--- config.mk ---
export PLATFORM = asap7
export DESIGN_NAME = pep_ks_boram_wr_ctrl
export DESIGN_NICKNAME = d
export VERILOG_FILES = /design/src/rtl/pep_ks_boram_wr_ctrl.sv
export SDC_FILE = /design/constraint.sdc
export NUM_CORES = 1
export LEC_CHECK = 0
export BUFFER_PORTS_ARGS = -buffer_cell BUFx4_ASAP7_75t_R
export CORE_AREA = 1 1 13.4 13.6
export CORNER = WC
export DETAILED_ROUTE_END_ITERATION = 10
export DIE_AREA = 0 0 14.4 14.6
export PLACE_DENSITY_LB_ADDON = 0.1
export SKIP_LAST_GASP = 1
export SYNTH_ARGS = -nofsm -noshare
export SYNTH_HDL_FRONTEND = slang
export SYNTH_SLANG_ARGS = --single-unit
--- constraint.sdc ---
# times in ps, capacitances in fF
create_clock -name clk -period 1150 [get_ports clk]
set_input_delay 230 -clock clk [delete_from_list [all_inputs] [get_ports clk]]
set_output_delay 230 -clock clk [all_outputs]
set_load 5 [all_outputs]
--- src/rtl/pep_ks_boram_wr_ctrl.sv ---
// rtl/pep_ks_boram_wr_ctrl.sv - KS-side writer for the mmacc body RAM, corrections ordered before body
module pep_ks_boram_wr_ctrl #(
    parameter int TOTAL_PBS_NB    = 16,
    parameter int PID_W           = 4,
    parameter int MOD_KSK_W       = 21,
    parameter int KS_MAX_ERROR_W  = 8,
    parameter int KS_BLOCK_COL_NB = 4
) (
    input  logic                      clk,
    input  logic                      s_rst_n,
    input  logic                      reset_cache,

    input  logic [MOD_KSK_W-1:0]      body_data,
    input  logic [PID_W-1:0]          body_pid,
    input  logic                      body_vld,
    output logic                      body_rdy,

    input  logic [KS_MAX_ERROR_W-1:0] corr_data,
    input  logic [PID_W-1:0]          corr_pid,
    input  logic                      corr_vld,
    output logic                      corr_rdy,

    output logic                      ks_boram_wr_en,
    output logic [MOD_KSK_W-1:0]      ks_boram_wr_data,
    output logic [PID_W-1:0]          ks_boram_wr_pid,
    output logic                      ks_boram_wr_parity,

    output logic                      ks_boram_corr_wr_en,
    output logic [KS_MAX_ERROR_W-1:0] ks_boram_corr_wr_data,
    output logic [PID_W-1:0]          ks_boram_corr_wr_pid,

    output logic [TOTAL_PBS_NB-1:0]   pid_busy
);

    localparam int                CNT_W    = $clog2(KS_BLOCK_COL_NB + 1);
    localparam logic [CNT_W-1:0]  CNT_FULL = CNT_W'(KS_BLOCK_COL_NB);
    localparam logic [CNT_W-1:0]  CNT_ONE  = CNT_W'(1);
    localparam logic [PID_W:0]    PID_LIM  = (PID_W + 1)'(TOTAL_PBS_NB);

    // Per-pid state: corrections received since the last body write, and body parity.
    logic [CNT_W-1:0]        corr_cnt_q [TOTAL_PBS_NB];
    logic [CNT_W-1:0]        corr_cnt_d [TOTAL_PBS_NB];
    logic [TOTAL_PBS_NB-1:0] parity_q;
    logic [TOTAL_PBS_NB-1:0] parity_d;

    // Registered write ports.
    logic                      wr_en_q;
    logic [MOD_KSK_W-1:0]      wr_data_q;
    logic [PID_W-1:0]          wr_pid_q;
    logic                      wr_parity_q;
    logic                      corr_wr_en_q;
    logic [KS_MAX_ERROR_W-1:0] corr_wr_data_q;
    logic [PID_W-1:0]          corr_wr_pid_q;

    logic             body_pid_ok;
    logic             corr_pid_ok;
    logic [CNT_W-1:0] body_cnt;
    logic [CNT_W-1:0] corr_cnt;
    logic             body_hs;
    logic             corr_hs;

    // Ready depends only on registered counters and the pid tags, never on vld.
    always_comb begin
        body_pid_ok = ({1'b0, body_pid} < PID_LIM);
        corr_pid_ok = ({1'b0, corr_pid} < PID_LIM);
        body_cnt    = body_pid_ok ? corr_cnt_q[body_pid] : '0;
        corr_cnt    = corr_pid_ok ? corr_cnt_q[corr_pid] : '0;
        body_rdy    = !reset_cache && body_pid_ok && (body_cnt == CNT_FULL);
        corr_rdy    = !reset_cache && corr_pid_ok && (corr_cnt < CNT_FULL);
        body_hs     = body_vld && body_rdy;
        corr_hs     = corr_vld && corr_rdy;
    end

    // Next-state of per-pid counters/parity; a body and a corr never hit the same pid in one cycle.
    always_comb begin
        corr_cnt_d = corr_cnt_q;
        parity_d   = parity_q;
        if (reset_cache) begin
            for (int i = 0; i < TOTAL_PBS_NB; i++) begin
                corr_cnt_d[i] = '0;
            end
            parity_d = '0;
        end else begin
            if (corr_hs) begin
                corr_cnt_d[corr_pid] = corr_cnt_q[corr_pid] + CNT_ONE;
            end
            if (body_hs) begin
                corr_cnt_d[body_pid] = '0;
                parity_d[body_pid]   = ~parity_q[body_pid];
            end
        end
    end

    // Per-pid state registers.
    always_ff @(posedge clk) begin
        if (!s_rst_n) begin
            for (int i = 0; i < TOTAL_PBS_NB; i++) begin
                corr_cnt_q[i] <= '0;
            end
            parity_q <= '0;
        end else begin
            corr_cnt_q <= corr_cnt_d;
            parity_q   <= parity_d;
        end
    end

    // Write strobes one cycle after the handshake; data/pid hold between strobes.
    always_ff @(posedge clk) begin
        if (!s_rst_n) begin
            wr_en_q        <= 1'b0;
            wr_data_q      <= '0;
            wr_pid_q       <= '0;
            wr_parity_q    <= 1'b0;
            corr_wr_en_q   <= 1'b0;
            corr_wr_data_q <= '0;
            corr_wr_pid_q  <= '0;
        end else begin
            wr_en_q      <= body_hs;
            corr_wr_en_q <= corr_hs;
            if (body_hs) begin
                wr_data_q   <= body_data;
                wr_pid_q    <= body_pid;
                wr_parity_q <= ~parity_q[body_pid];
            end
            if (corr_hs) begin
                corr_wr_data_q <= corr_data;
                corr_wr_pid_q  <= corr_pid;
            end
        end
    end

    // A pid is busy while it has collected corrections that its body has not yet consumed.
    always_comb begin
        for (int i = 0; i < TOTAL_PBS_NB; i++) begin
            pid_busy[i] = (corr_cnt_q[i] != '0);
        end
    end

    assign ks_boram_wr_en        = wr_en_q;
    assign ks_boram_wr_data      = wr_data_q;
    assign ks_boram_wr_pid       = wr_pid_q;
    assign ks_boram_wr_parity    = wr_parity_q;
    assign ks_boram_corr_wr_en   = corr_wr_en_q;
    assign ks_boram_corr_wr_data = corr_wr_data_q;
    assign ks_boram_corr_wr_pid  = corr_wr_pid_q;

    a_body_pid_range : assert property (@(posedge clk) disable iff (!s_rst_n) body_vld |-> body_pid_ok);
    a_corr_pid_range : assert property (@(posedge clk) disable iff (!s_rst_n) corr_vld |-> corr_pid_ok);

endmodule

==> results of run 1 <==
## worst min-delay path by stage
stage | start | end | cells past startpoint
after detailed placement | parity_q[15]$_SDFFE_PP0P_ | parity_q[15]$_SDFFE_PP0P_ | 3
after global routing | parity_q[14]$_SDFFE_PP0P_ | parity_q[14]$_SDFFE_PP0P_ | 2
after floorplan | corr_cnt_q[17]$_SDFF_PP0_ | corr_cnt_q[17]$_SDFF_PP0_ | 1
final | parity_q[14]$_SDFFE_PP0P_ | parity_q[14]$_SDFFE_PP0P_ | 2
after global placement | parity_q[15]$_SDFFE_PP0P_ | parity_q[15]$_SDFFE_PP0P_ | 3
after CTS | corr_cnt_q[17]$_SDFF_PP0_ | corr_cnt_q[17]$_SDFF_PP0_ | 1
## state kept, by name, indices dropped and copies added, names as in the netlist
signal                 cells
corr_cnt_q                48
ks_boram_corr_wr_data      8
ks_boram_corr_wr_en        1
ks_boram_corr_wr_pid       4
ks_boram_wr_data          21
ks_boram_wr_en             1
ks_boram_wr_parity         1
ks_boram_wr_pid            4
parity_q                  16
## power breakdown
part,internal [W],switching [W]
sequential,0.0000868,0.00000136
clock,0.0000157,0.0000319
combinational,0.0000156,0.0000216
total,0.000118,0.0000548
## kinds of logic after synthesis
group,share of synthesized area (%)
buf+inv,16.1
compound gates,24.1
simple gates,26.8
xor+xnor,0.174
flops,32.9
## per-stage QoR
stage	setup WS (ps)	instance area, um2	cells	hold WS [ps]
floorplan	335	92.2	797	96.2
global placement	264	95.5	873	102
detailed placement	259	95.5	873	103
CTS	258	97.8	889	103
global route	236	97.8	889	106
finish	252	97.8	889	103
## cells in the final DEF, fill, tap and decap left out, drive strengths merged
cell type	n
NOR2	14
NAND3	1
OA21	18
OA33	7
XOR2	1
BUF	115
AO21	27
OR5	4
AOI21	12
AO22	1
AND5	13
AO33	2
OA31	2
OR2	4
OAI22	1
CKINVDC	3
AND3	40
AND4	11
OR4	21
NAND2	116
OR3	18
OA211	113
AND2	27
INV	113
DFFHQN	104
OAI21	4
AO211	1
AOI211	4
## layer usage
metal | wire length [um] | track usage, % | vias to the layer above
M1 | - | - | 2667
M2 | 743 | 27.7 | 3739
M3 | 1070 | 25.1 | 576
M4 | 224 | 2.37 | 92
M5 | 66 | 3.54 | 0
M6 | 0 | 0 | 0
M7 | 0 | 0 | -
## tightest hold or removal path: stages, from the launching register on
cell and delay, ps:
DFFHQNx1 84, OR2x2 34, OAI21x1 12
## area by class of cell
| cell class | instances | share of cell area [%] |
|---|---|---|
| tap | 92 | 2.74 |
| sequential | 104 | 31.0 |
| clock buffer | 10 | 1.06 |
| clock inverter | 6 | 1.28 |
| inverter | 110 | 4.94 |
| multi-input combinational | 462 | 48.2 |
| timing repair buffer | 105 | 10.8 |
## cell usage after synthesis
cell type  number
AND2x2         27
AND3x1         39
AND3x2          1
AND4x1         10
AND4x2          1
AND5x1         13
AO211x2         1
AO21x1         27
AO22x1          1
AO33x2          2
AOI211x1        4
AOI21x1        12
BUFx12f         2
BUFx2          97
BUFx3          12
BUFx4f          4
BUFx6f          6
DFFHQNx1      104
INVx1         109
INVx2           1
NAND2x1       116
NAND3x2         1
NOR2x1         14
OA211x2       113
OA21x2         18
OA31x2          2
OA33x2          7
OAI21x1         4
OAI22x1         1
OR2x2           4
OR3x1          18
OR4x1          21
OR5x1           4
XOR2x2          1
==> results.md, run 1 <==
* Post-CTS Setup Inserts at 0
* Register area at 30.3 um2
* Total Wirelength at 2100 um
* PD cells at 1780 nW/um2
* Status: complete, no violations
* Max FO, Critical Path at 63
* Top-area cell type share of the netlist area at 32.9%
* Critical R2R Launch: corr_cnt_q[24]$_SDFF_PP0_
* CTS tree: done
* Worst-path clk slew at 49 ps
* CP max stage delay at 99 ps
* Site Rows at 46
* First-pass GRT wire length at 3240 um
* Cells taking the most area after synthesis: DFFHQNx1, OA211x2, NAND2x1
* Syn_area_per_cell at 0.116 um2
* Routed Antenna Nets at 0
* Post-synthesis sequential area ratio at 32.9%
* Final min period at 898 ps
* Post_cts resized at 0
* FILL cells at 865
* RSZ-0062 raised after global routing: no
* GRT Util Overall at 12.1%
* Peak VDD IR at 604 uV
* Total power at 0.000174 W
* Layout Skew at 8.33 ps
* FF+latch count, synth at 104
* Core Area at 154 um2
* Worst Path Class, Setup: in -> out
* Port bufs at 99
* Worst setup startpoint: corr_pid[1]
* Total negative setup slack at 0 ps
* Die X at 14.4 um
* Ports at 100
* Area growth syn-to-layout at 6.01%
* H-tree depth at 3
* Lkg Pwr at 1360 nW
* Netlist cell types at 34
* Pins Over Slew Limit at 0
* Syn Inst Count at 797
* CTS root buf: BUFx4
* Grt total ovfl at 0
* Final GP Congestion at 0.599
* Ratio of cells with drive above 1 in the final layout at 37.6%
* Relative max-transition margin at 20.7%
* 1st-iter DRT viols at 306
* Critical path depth in cells at 8
* Starting Density at 60.1%
* Hold Crit Class: reg -> reg
* Fin util at 63.7%
* Final Cycle Share at 78.1%
* Final Hold Fails at 0
* Largest net degree at the start of global routing at 64
* Ant diodes at 0
* Actual slew at the worst max-slew pin at 254 ps
* Max Freq at 1.11 GHz
* Reg2reg path depth at 8
* Number of max-cap violations at 0
* Crit start category: primary input
* DPL Wire Length at 1520 um
* Clock Latency Late Sink at 101 ps
* Worst-case clock buffer depth at 2
* Crit-path cells: BUFx4, NAND2x1, OA211x2, OA33x2, AND3x2, NAND2x1, AND2x2, BUFx4
* Slowest-stage cell, CP: BUFx4
* CTS buffer count at 9
* Worst reg2reg path endpoint: parity_q[4]$_SDFFE_PP0P_
* Post-cts hold buffer count at 0
* Die height at 14.6 um
* Wire length per cell at 2.36 um
* TritonCTS Sinks at 104
* Crit path arrival time at 668 ps
* Pre-Repair DR Iteration Count at 4
* Vias at 7074
* Synth area leader: DFFHQNx1
* DR vias/cell at 7.96
* Crit path to: corr_rdy
* Worst setup EP type: primary output
* Syn_nets at 839
* Total die area at 210 um2
* Endpoints failing setup at 0
* Crit path max-delay family: simple AND/OR/NAND/NOR gates
* Reg2reg setup slack at 526 ps
* CP required at 920 ps
* Bufs and invs on worst path at 2
* Vias in the first global route at 6255
* Synth Cell Area at 92.2 um2
* DRC at 0
* Fin nets at 834
* YS warnings at 1
* Area of the multi-input gates at 47.1 um2
Note: power is estimated with default switching activity, not from simulation.
==> run 2, diff against run 1 <==
CORE_AREA = 1 1 13.7 13.9   (was 1 1 13.4 13.6)
DIE_AREA = 0 0 14.7 14.9   (was 0 0 14.4 14.6)
clock period = 850 ps   (was 1150 ps; I/O delays follow)
==> run 2 against run 1 <==
Highest routed layer unchanged. Clock skew shrank 0.49 ps. Critical endpoint unchanged. Core utilization fell by 2.4 points. Largest power group unchanged. Wire length up 0.81%. Critical path depth did not move. Combinational power increased by 36%.
==> results.md, run 2 (synthesis gave the netlist of run 1 again) <==
* Status: complete, no violations (unchanged)
* Die X at 14.7 um (was 14.4 um)
* GRT Util Overall at 11.7% (was 12.1%)
* Die height at 14.9 um (was 14.6 um)
* Endpoints failing setup at 0 (unchanged)
* CTS root buf: BUFx4 (unchanged)
* Number of max-cap violations at 0 (unchanged)
* Final Cycle Share at 89.3%
* Commonest non-fill, non-tap cell in the layout: NAND2x1 (unchanged)
* Pre-Repair DR Iteration Count at 4 (unchanged)
* RSZ-0062 raised after global routing: no (unchanged)
* Hold Crit Class: reg -> reg (unchanged)
* Max Freq at 1.32 GHz
* Crit start category: primary input (unchanged)
* Worst-path clk slew at 46 ps (was 49 ps)
* Vias at 7081 (was 7074)
* Comb pwr share at 20.9% (was 21.9%)
* Grt total ovfl at 0 (unchanged)
* H-tree depth at 3 (unchanged)
* Port bufs at 99 (unchanged)
* CTS buffer count at 9 (unchanged)
* Vias in the first global route at 6440 (was 6255)
* Area growth syn-to-layout at 6.58% (was 6.01%)
* First-pass GRT wire length at 3270 um (was 3240 um)
* Clock Power Share at 31.1% (was 27.3%)
* Crit path arrival time at 589 ps (was 668 ps)
* Total negative setup slack at 0 ps (unchanged)
* Routed wl M3 at 1080 um (was 1070 um)
* Most frequent cells in the layout: NAND2x1, OA211x2, INVx1 (unchanged)
* Clock Latency Late Sink at 101 ps (about the same)
* Wire length per cell at 2.36 um (about the same)
* Relative max-transition margin at 30.7% (was 20.7%)
* Max FO, Critical Path at 49 (was 63)
* Ratio of cells with drive above 1 in the final layout at 38.0% (was 37.6%)
* Post-cts hold buffer count at 0 (unchanged)
* DRT M2 WL at 754 um (was 743 um)
* Largest Register: corr_cnt_q (unchanged)
* Worst setup EP type: primary output (unchanged)
* Site Rows at 47 (was 46)
* Internal at 0.000176 W (was 0.000118 W)
* Actual slew at the worst max-slew pin at 222 ps (was 254 ps)
* DRC at 0 (unchanged)
* Total Wirelength at 2120 um (was 2100 um)
* Final GP Congestion at 0.603 (was 0.599)
* Slowest-stage cell, CP: BUFx4 (unchanged)
* Total die area at 219 um2 (was 210 um2)
* Peak VDD IR at 1310 uV (was 604 uV)
* CP required at 680 ps (was 920 ps)
* Worst Hold Slack at 104 ps (was 103 ps)
* Sw frac at 28.7% (was 31.4%)
* Final min period at 759 ps
* Routed Antenna Nets at 0 (unchanged)
* Worst-case clock buffer depth at 2 (unchanged)
* Ports at 100 (unchanged)
* Post_cts resized at 0 (unchanged)
* Pins Over Slew Limit at 0 (unchanged)
* TritonCTS Sinks at 104 (unchanged)
* Worst Path Class, Setup: in -> out (unchanged)
* Fin nets at 840 (was 834)
* DR vias/cell at 7.90 (was 7.96)
* 1st-iter DRT viols at 300 (was 306)
* M4 wire length at 214 um (was 224 um)
* Largest net degree at the start of global routing at 50 (was 64)
* Layout Skew at 7.85 ps (was 8.33 ps)
* P_sw at 0.0000714 W (was 0.0000548 W)
* Starting Density at 57.5% (was 60.1%)
* Ant diodes at 0 (unchanged)
* CP max stage delay at 83 ps (was 99 ps)
* PD cells at 2530 nW/um2 (was 1780 nW/um2)
* DPL Wire Length at 1540 um (was 1520 um)
* Core Area at 160 um2 (was 154 um2)
* Crit-path cells: BUFx4, NAND2x1, OA211x2, OA33x2, AND3x2, NAND2x1, AND2x2, BUFx4 (unchanged)
* Lkg Pwr at 1380 nW (was 1360 nW)
* Sequential Power Share at 48.1% (was 50.7%)
* CTS tree: done (unchanged)
* Max reg flops at 48 (unchanged)
* Post-CTS Setup Inserts at 0 (unchanged)
* Final Hold Fails at 0 (unchanged)
==> run 2: changes by cell type in the layout (fill, tap and decap cells not counted) <==
cell / delta
CKINVDCx8: -2
BUFx24: +2
INVx3: -1
BUFx6f: +1
CKINVDCx5p33: -1
BUFx2: +5
INVx6: +1
==> run 2: final timing paths <==
kind	slack [ps]	end	startpoint	cells past startpoint
worst max-delay path	91	corr_rdy	corr_pid[1]	8
worst min register to register	104	parity_q[15]$_SDFFE_PP0P_	parity_q[15]$_SDFFE_PP0P_	3
worst max register to register	277	ks_boram_wr_pid[1]$_SDFFE_PN0P_	corr_cnt_q[24]$_SDFF_PP0_	8
worst min-delay path	104	parity_q[15]$_SDFFE_PP0P_	parity_q[15]$_SDFFE_PP0P_	3
==> run 2: worst max-delay path: cells and delay by family <==
family / cells / cell delay (ps)
simple gates: 4 / 153
buf+inv: 2 / 124
compound gates: 2 / 124
==> run 2: power by group through the flow <==
| stage | combinational, W | clock (W) | sequential [W] |
|---|---|---|---|
| 2_1_floorplan | 0.0000430 | 0 | 0.000124 |
| 3_3_place_gp | 0.0000510 | 0 | 0.000125 |
| 3_5_place_dp | 0.0000514 | 0 | 0.000125 |
| 4_1_cts | 0.0000516 | 0.0000777 | 0.000120 |
| 5_1_grt | 0.0000537 | 0.0000809 | 0.000120 |
| 6_report | 0.0000518 | 0.0000773 | 0.000119 |
==> run 2: metrics by stage <==
step	utilization (%)	cells	total power [W]	setup slack, ps	area [um2]
5_1_grt	61.3	896	0.000254	83.2	98.3
3_3_place_gp	59.9	881	0.000176	92.3	96.1
6_report	61.3	896	0.000249	90.9	98.3
3_5_place_dp	59.9	881	0.000176	88.7	96.1
4_1_cts	61.3	896	0.000249	100	98.3
2_1_floorplan	-	797	0.000167	155	92.2
==> run 2: final cells by class <==
type / instances / area (um2)
multi-input combinational: 462 / 47.1
clock inverter: 3 / 0.335
tap: 94 / 2.74
sequential: 104 / 30.3
clock buffer: 12 / 1.91
timing repair buffer: 111 / 11.1
fill: 914 / 62.1
inverter: 110 / 4.83
==> run 2: per-layer routing <==
layer	share of wire, %	vias up	GRT usage [%]
M1	-	2678	-
M2	36	3797	26.3
M3	51	520	24.3
M4	10	86	2.22
M5	3.4	0	3.70
M6	0	0	0
M7	0	-	0
==> run 3, diff against run 2 <==
CORE_AREA = 1 1 14.3 14.5   (was 1 1 13.7 13.9)
DIE_AREA = 0 0 15.3 15.5   (was 0 0 14.7 14.9)
clock period = 668 ps   (was 850 ps; I/O delays follow)
==> run 3 against run 2 <==
Sequential power rose by 28%. Critical endpoint unchanged. Hold slack got worse by 19 ps. First-iteration DRC count fell by 21%. Count of clock-buffer cells in the layout did not move. Total power rose by 26%. Sequential share of layout area fell by 0.64 points. Largest cell class unchanged. Global-route usage fell by 0.78 points. Largest power group unchanged.
==> results.md, run 3 (synthesis gave the netlist of run 1 again) <==
* Crit path arrival time at 522 ps (was 589 ps)
* P_sw at 0.0000938 W (was 0.0000714 W)
* Layout Skew at 8.00 ps (was 7.85 ps)
* Worst Path Class, Setup: in -> out (unchanged)
* FILL cells at 944 (was 914)
* Total Wirelength at 2160 um (was 2120 um)
* Endpoints failing setup at 0 (unchanged)
* Total die area at 237 um2 (was 219 um2)
* Hold Crit Depth at 2 (was 3)
* DPL Wire Length at 1600 um (was 1540 um)
* Peak VDD IR at 1160 uV (was 1310 uV)
* Final Cycle Share at 98.1%
* Vias in the first global route at 6386 (was 6440)
* Max FO, Critical Path at 25 (was 49)
* GRT Util Overall at 10.9% (was 11.7%)
* Hold worst-path end: ks_boram_wr_data[17]$_SDFFE_PN0P_ (was parity_q[15]$_SDFFE_PP0P_)
* Pre-Repair DR Iteration Count at 4 (unchanged)
* Die X at 15.3 um (was 14.7 um)
* Ant diodes at 0 (unchanged)
* Max Freq at 1.53 GHz
* Lkg Pwr at 1410 nW (was 1380 nW)
* Critical R2R Launch: corr_cnt_q[26]$_SDFF_PP0_ (was corr_cnt_q[24]$_SDFF_PP0_)
* Final GP Congestion at 0.589 (was 0.603)
* Crit start category: primary input (unchanged)
* CTS root buf: BUFx4 (unchanged)
* Total negative setup slack at 0 ps (unchanged)
* Die height at 15.5 um (was 14.9 um)
* RSZ-0062 raised after global routing: no (unchanged)
* First-pass GRT wire length at 3290 um (was 3270 um)
* M4 wire length at 225 um (was 214 um)
* Ratio of cells with drive above 1 in the final layout at 39.2% (was 38.0%)
* 1st-iter DRT viols at 238 (was 300)
* Post_cts resized at 0 (unchanged)
* Largest net degree at the start of global routing at 49 (was 50)
* Clock Power Share at 29.7% (was 31.1%)
* Actual slew at the worst max-slew pin at 163 ps (was 222 ps)
* Sw frac at 30.1% (was 28.7%)
* Area of the multi-input gates at 47.1 um2 (unchanged)
* Worst-path clk slew at 51 ps (was 46 ps)
* Most frequent cells in the layout: NAND2x1, OA211x2, INVx1 (unchanged)
* Post-cts hold buffer count at 0 (unchanged)
* TritonCTS Sinks at 104 (unchanged)
* Worst hold start: body_data[17] (was parity_q[15]$_SDFFE_PP0P_)
* Port bufs at 99 (unchanged)
* Largest Register: corr_cnt_q (unchanged)
* DRT M2 WL at 789 um (was 754 um)
* Routed Antenna Nets at 0 (unchanged)
* Starting Density at 52.7% (was 57.5%)
* Ports at 100 (unchanged)
* Clock Latency Late Sink at 101 ps (about the same)
* Fin nets at 854 (was 840)
* Worst-case clock buffer depth at 2 (unchanged)
* Register area at 30.3 um2 (unchanged)
* Wire length per cell at 2.36 um (about the same)
* Final Hold Fails at 0 (unchanged)
* Grt total ovfl at 0 (unchanged)
* Worst reg2reg path endpoint: corr_cnt_q[38]$_SDFF_PP0_ (was ks_boram_wr_pid[1]$_SDFFE_PN0P_)
* Reg2reg path depth at 8 (unchanged)
* Status: complete, no violations (unchanged)
* CTS tree: done (unchanged)
* Comb pwr share at 21.6% (was 20.9%)
* Internal at 0.000217 W (was 0.000176 W)
* Worst Hold Slack at 85.5 ps (was 104 ps)
* H-tree depth at 3 (unchanged)
* DRC at 0 (unchanged)
* Worst slack, placed at 15.2 ps (was 88.7 ps)
* Site Rows at 49 (was 47)
* Reg2reg setup slack at 123 ps (was 277 ps)
* Hold Crit Class: in -> reg (was reg -> reg)
* DR vias/cell at 7.79 (was 7.90)
* CTS buffer count at 9 (unchanged)
* Sequential Power Share at 48.7% (was 48.1%)
* Final min period at 655 ps
* Relative max-transition margin at 49.1% (was 30.7%)
* Post-CTS Setup Inserts at 0 (unchanged)
* Commonest non-fill, non-tap cell in the layout: NAND2x1 (unchanged)
* Number of max-cap violations at 0 (unchanged)
* CP required at 534 ps (was 680 ps)
* Routed wl M3 at 1060 um (was 1080 um)
* Pins Over Slew Limit at 0 (unchanged)
* Worst setup EP type: primary output (unchanged)
* PD cells at 3110 nW/um2 (was 2530 nW/um2)
* Vias at 7124 (was 7081)
* Max reg flops at 48 (unchanged)
* Setup WS post-layout at 12.5 ps (was 90.9 ps)
* Core Area at 175 um2 (was 160 um2)
* Area growth syn-to-layout at 8.82% (was 6.58%)
-- run 3: layout make-up --
cell class | count | area share [%]
repair buffers | 125 | 12.6
flip-flops and latches | 104 | 30.2
multi-input cells | 462 | 46.9
clock buffers | 12 | 1.58
clock inverters | 4 | 1.07
well taps | 98 | 2.85
inverters | 110 | 4.81
-- run 3: routing by layer --
| metal | GRT usage [%] | up-vias |
|---|---|---|
| M1 | - | 2707 |
| M2 | 25.3 | 3785 |
| M3 | 22.2 | 532 |
| M4 | 2.31 | 98 |
| M5 | 3.32 | 2 |
| M6 | 0 | 0 |
| M7 | 0 | - |
-- run 3: critical path, cell delays in order --
cell and delay (ps):
BUFx4 60, BUFx2 52, OA21x2 38, OA33x2 56, AND3x2 56, NAND2x1 37, AND2x2 36, BUFx4 43
-- run 3: worst max path at each step --
stage	from	cells past startpoint	to
floorplan	corr_pid[1]	8	corr_rdy
global placement	body_pid[1]	7	body_rdy
detailed placement	corr_pid[1]	9	corr_cnt_q[2]$_SDFF_PP0_
CTS	corr_cnt_q[26]$_SDFF_PP0_	7	corr_rdy
global route	corr_cnt_q[32]$_SDFF_PP0_	7	corr_rdy
finish	corr_pid[1]	8	corr_rdy
-- run 3: metrics by stage --
| stage | area (um2) | power (W) | instances | utilization, % |
|---|---|---|---|---|
| 2_1_floorplan | 92.2 | 0.000213 | 797 | - |
| 3_3_place_gp | 97.5 | 0.000225 | 896 | 55.7 |
| 3_5_place_dp | 97.5 | 0.000225 | 896 | 55.7 |
| 4_1_cts | 100 | 0.000312 | 912 | 57.2 |
| 5_1_grt | 100 | 0.000320 | 915 | 57.3 |
| 6_report | 100 | 0.000312 | 915 | 57.3 |
-- run 3: power groups by stage --
stage               combinational (W)  sequential, W  clock [W]
floorplan                   0.0000544       0.000158          0
global placement            0.0000664       0.000158          0
detailed placement          0.0000669       0.000158          0
CTS                         0.0000672       0.000152  0.0000933
global route                0.0000698       0.000152  0.0000978
finish                      0.0000674       0.000152  0.0000926
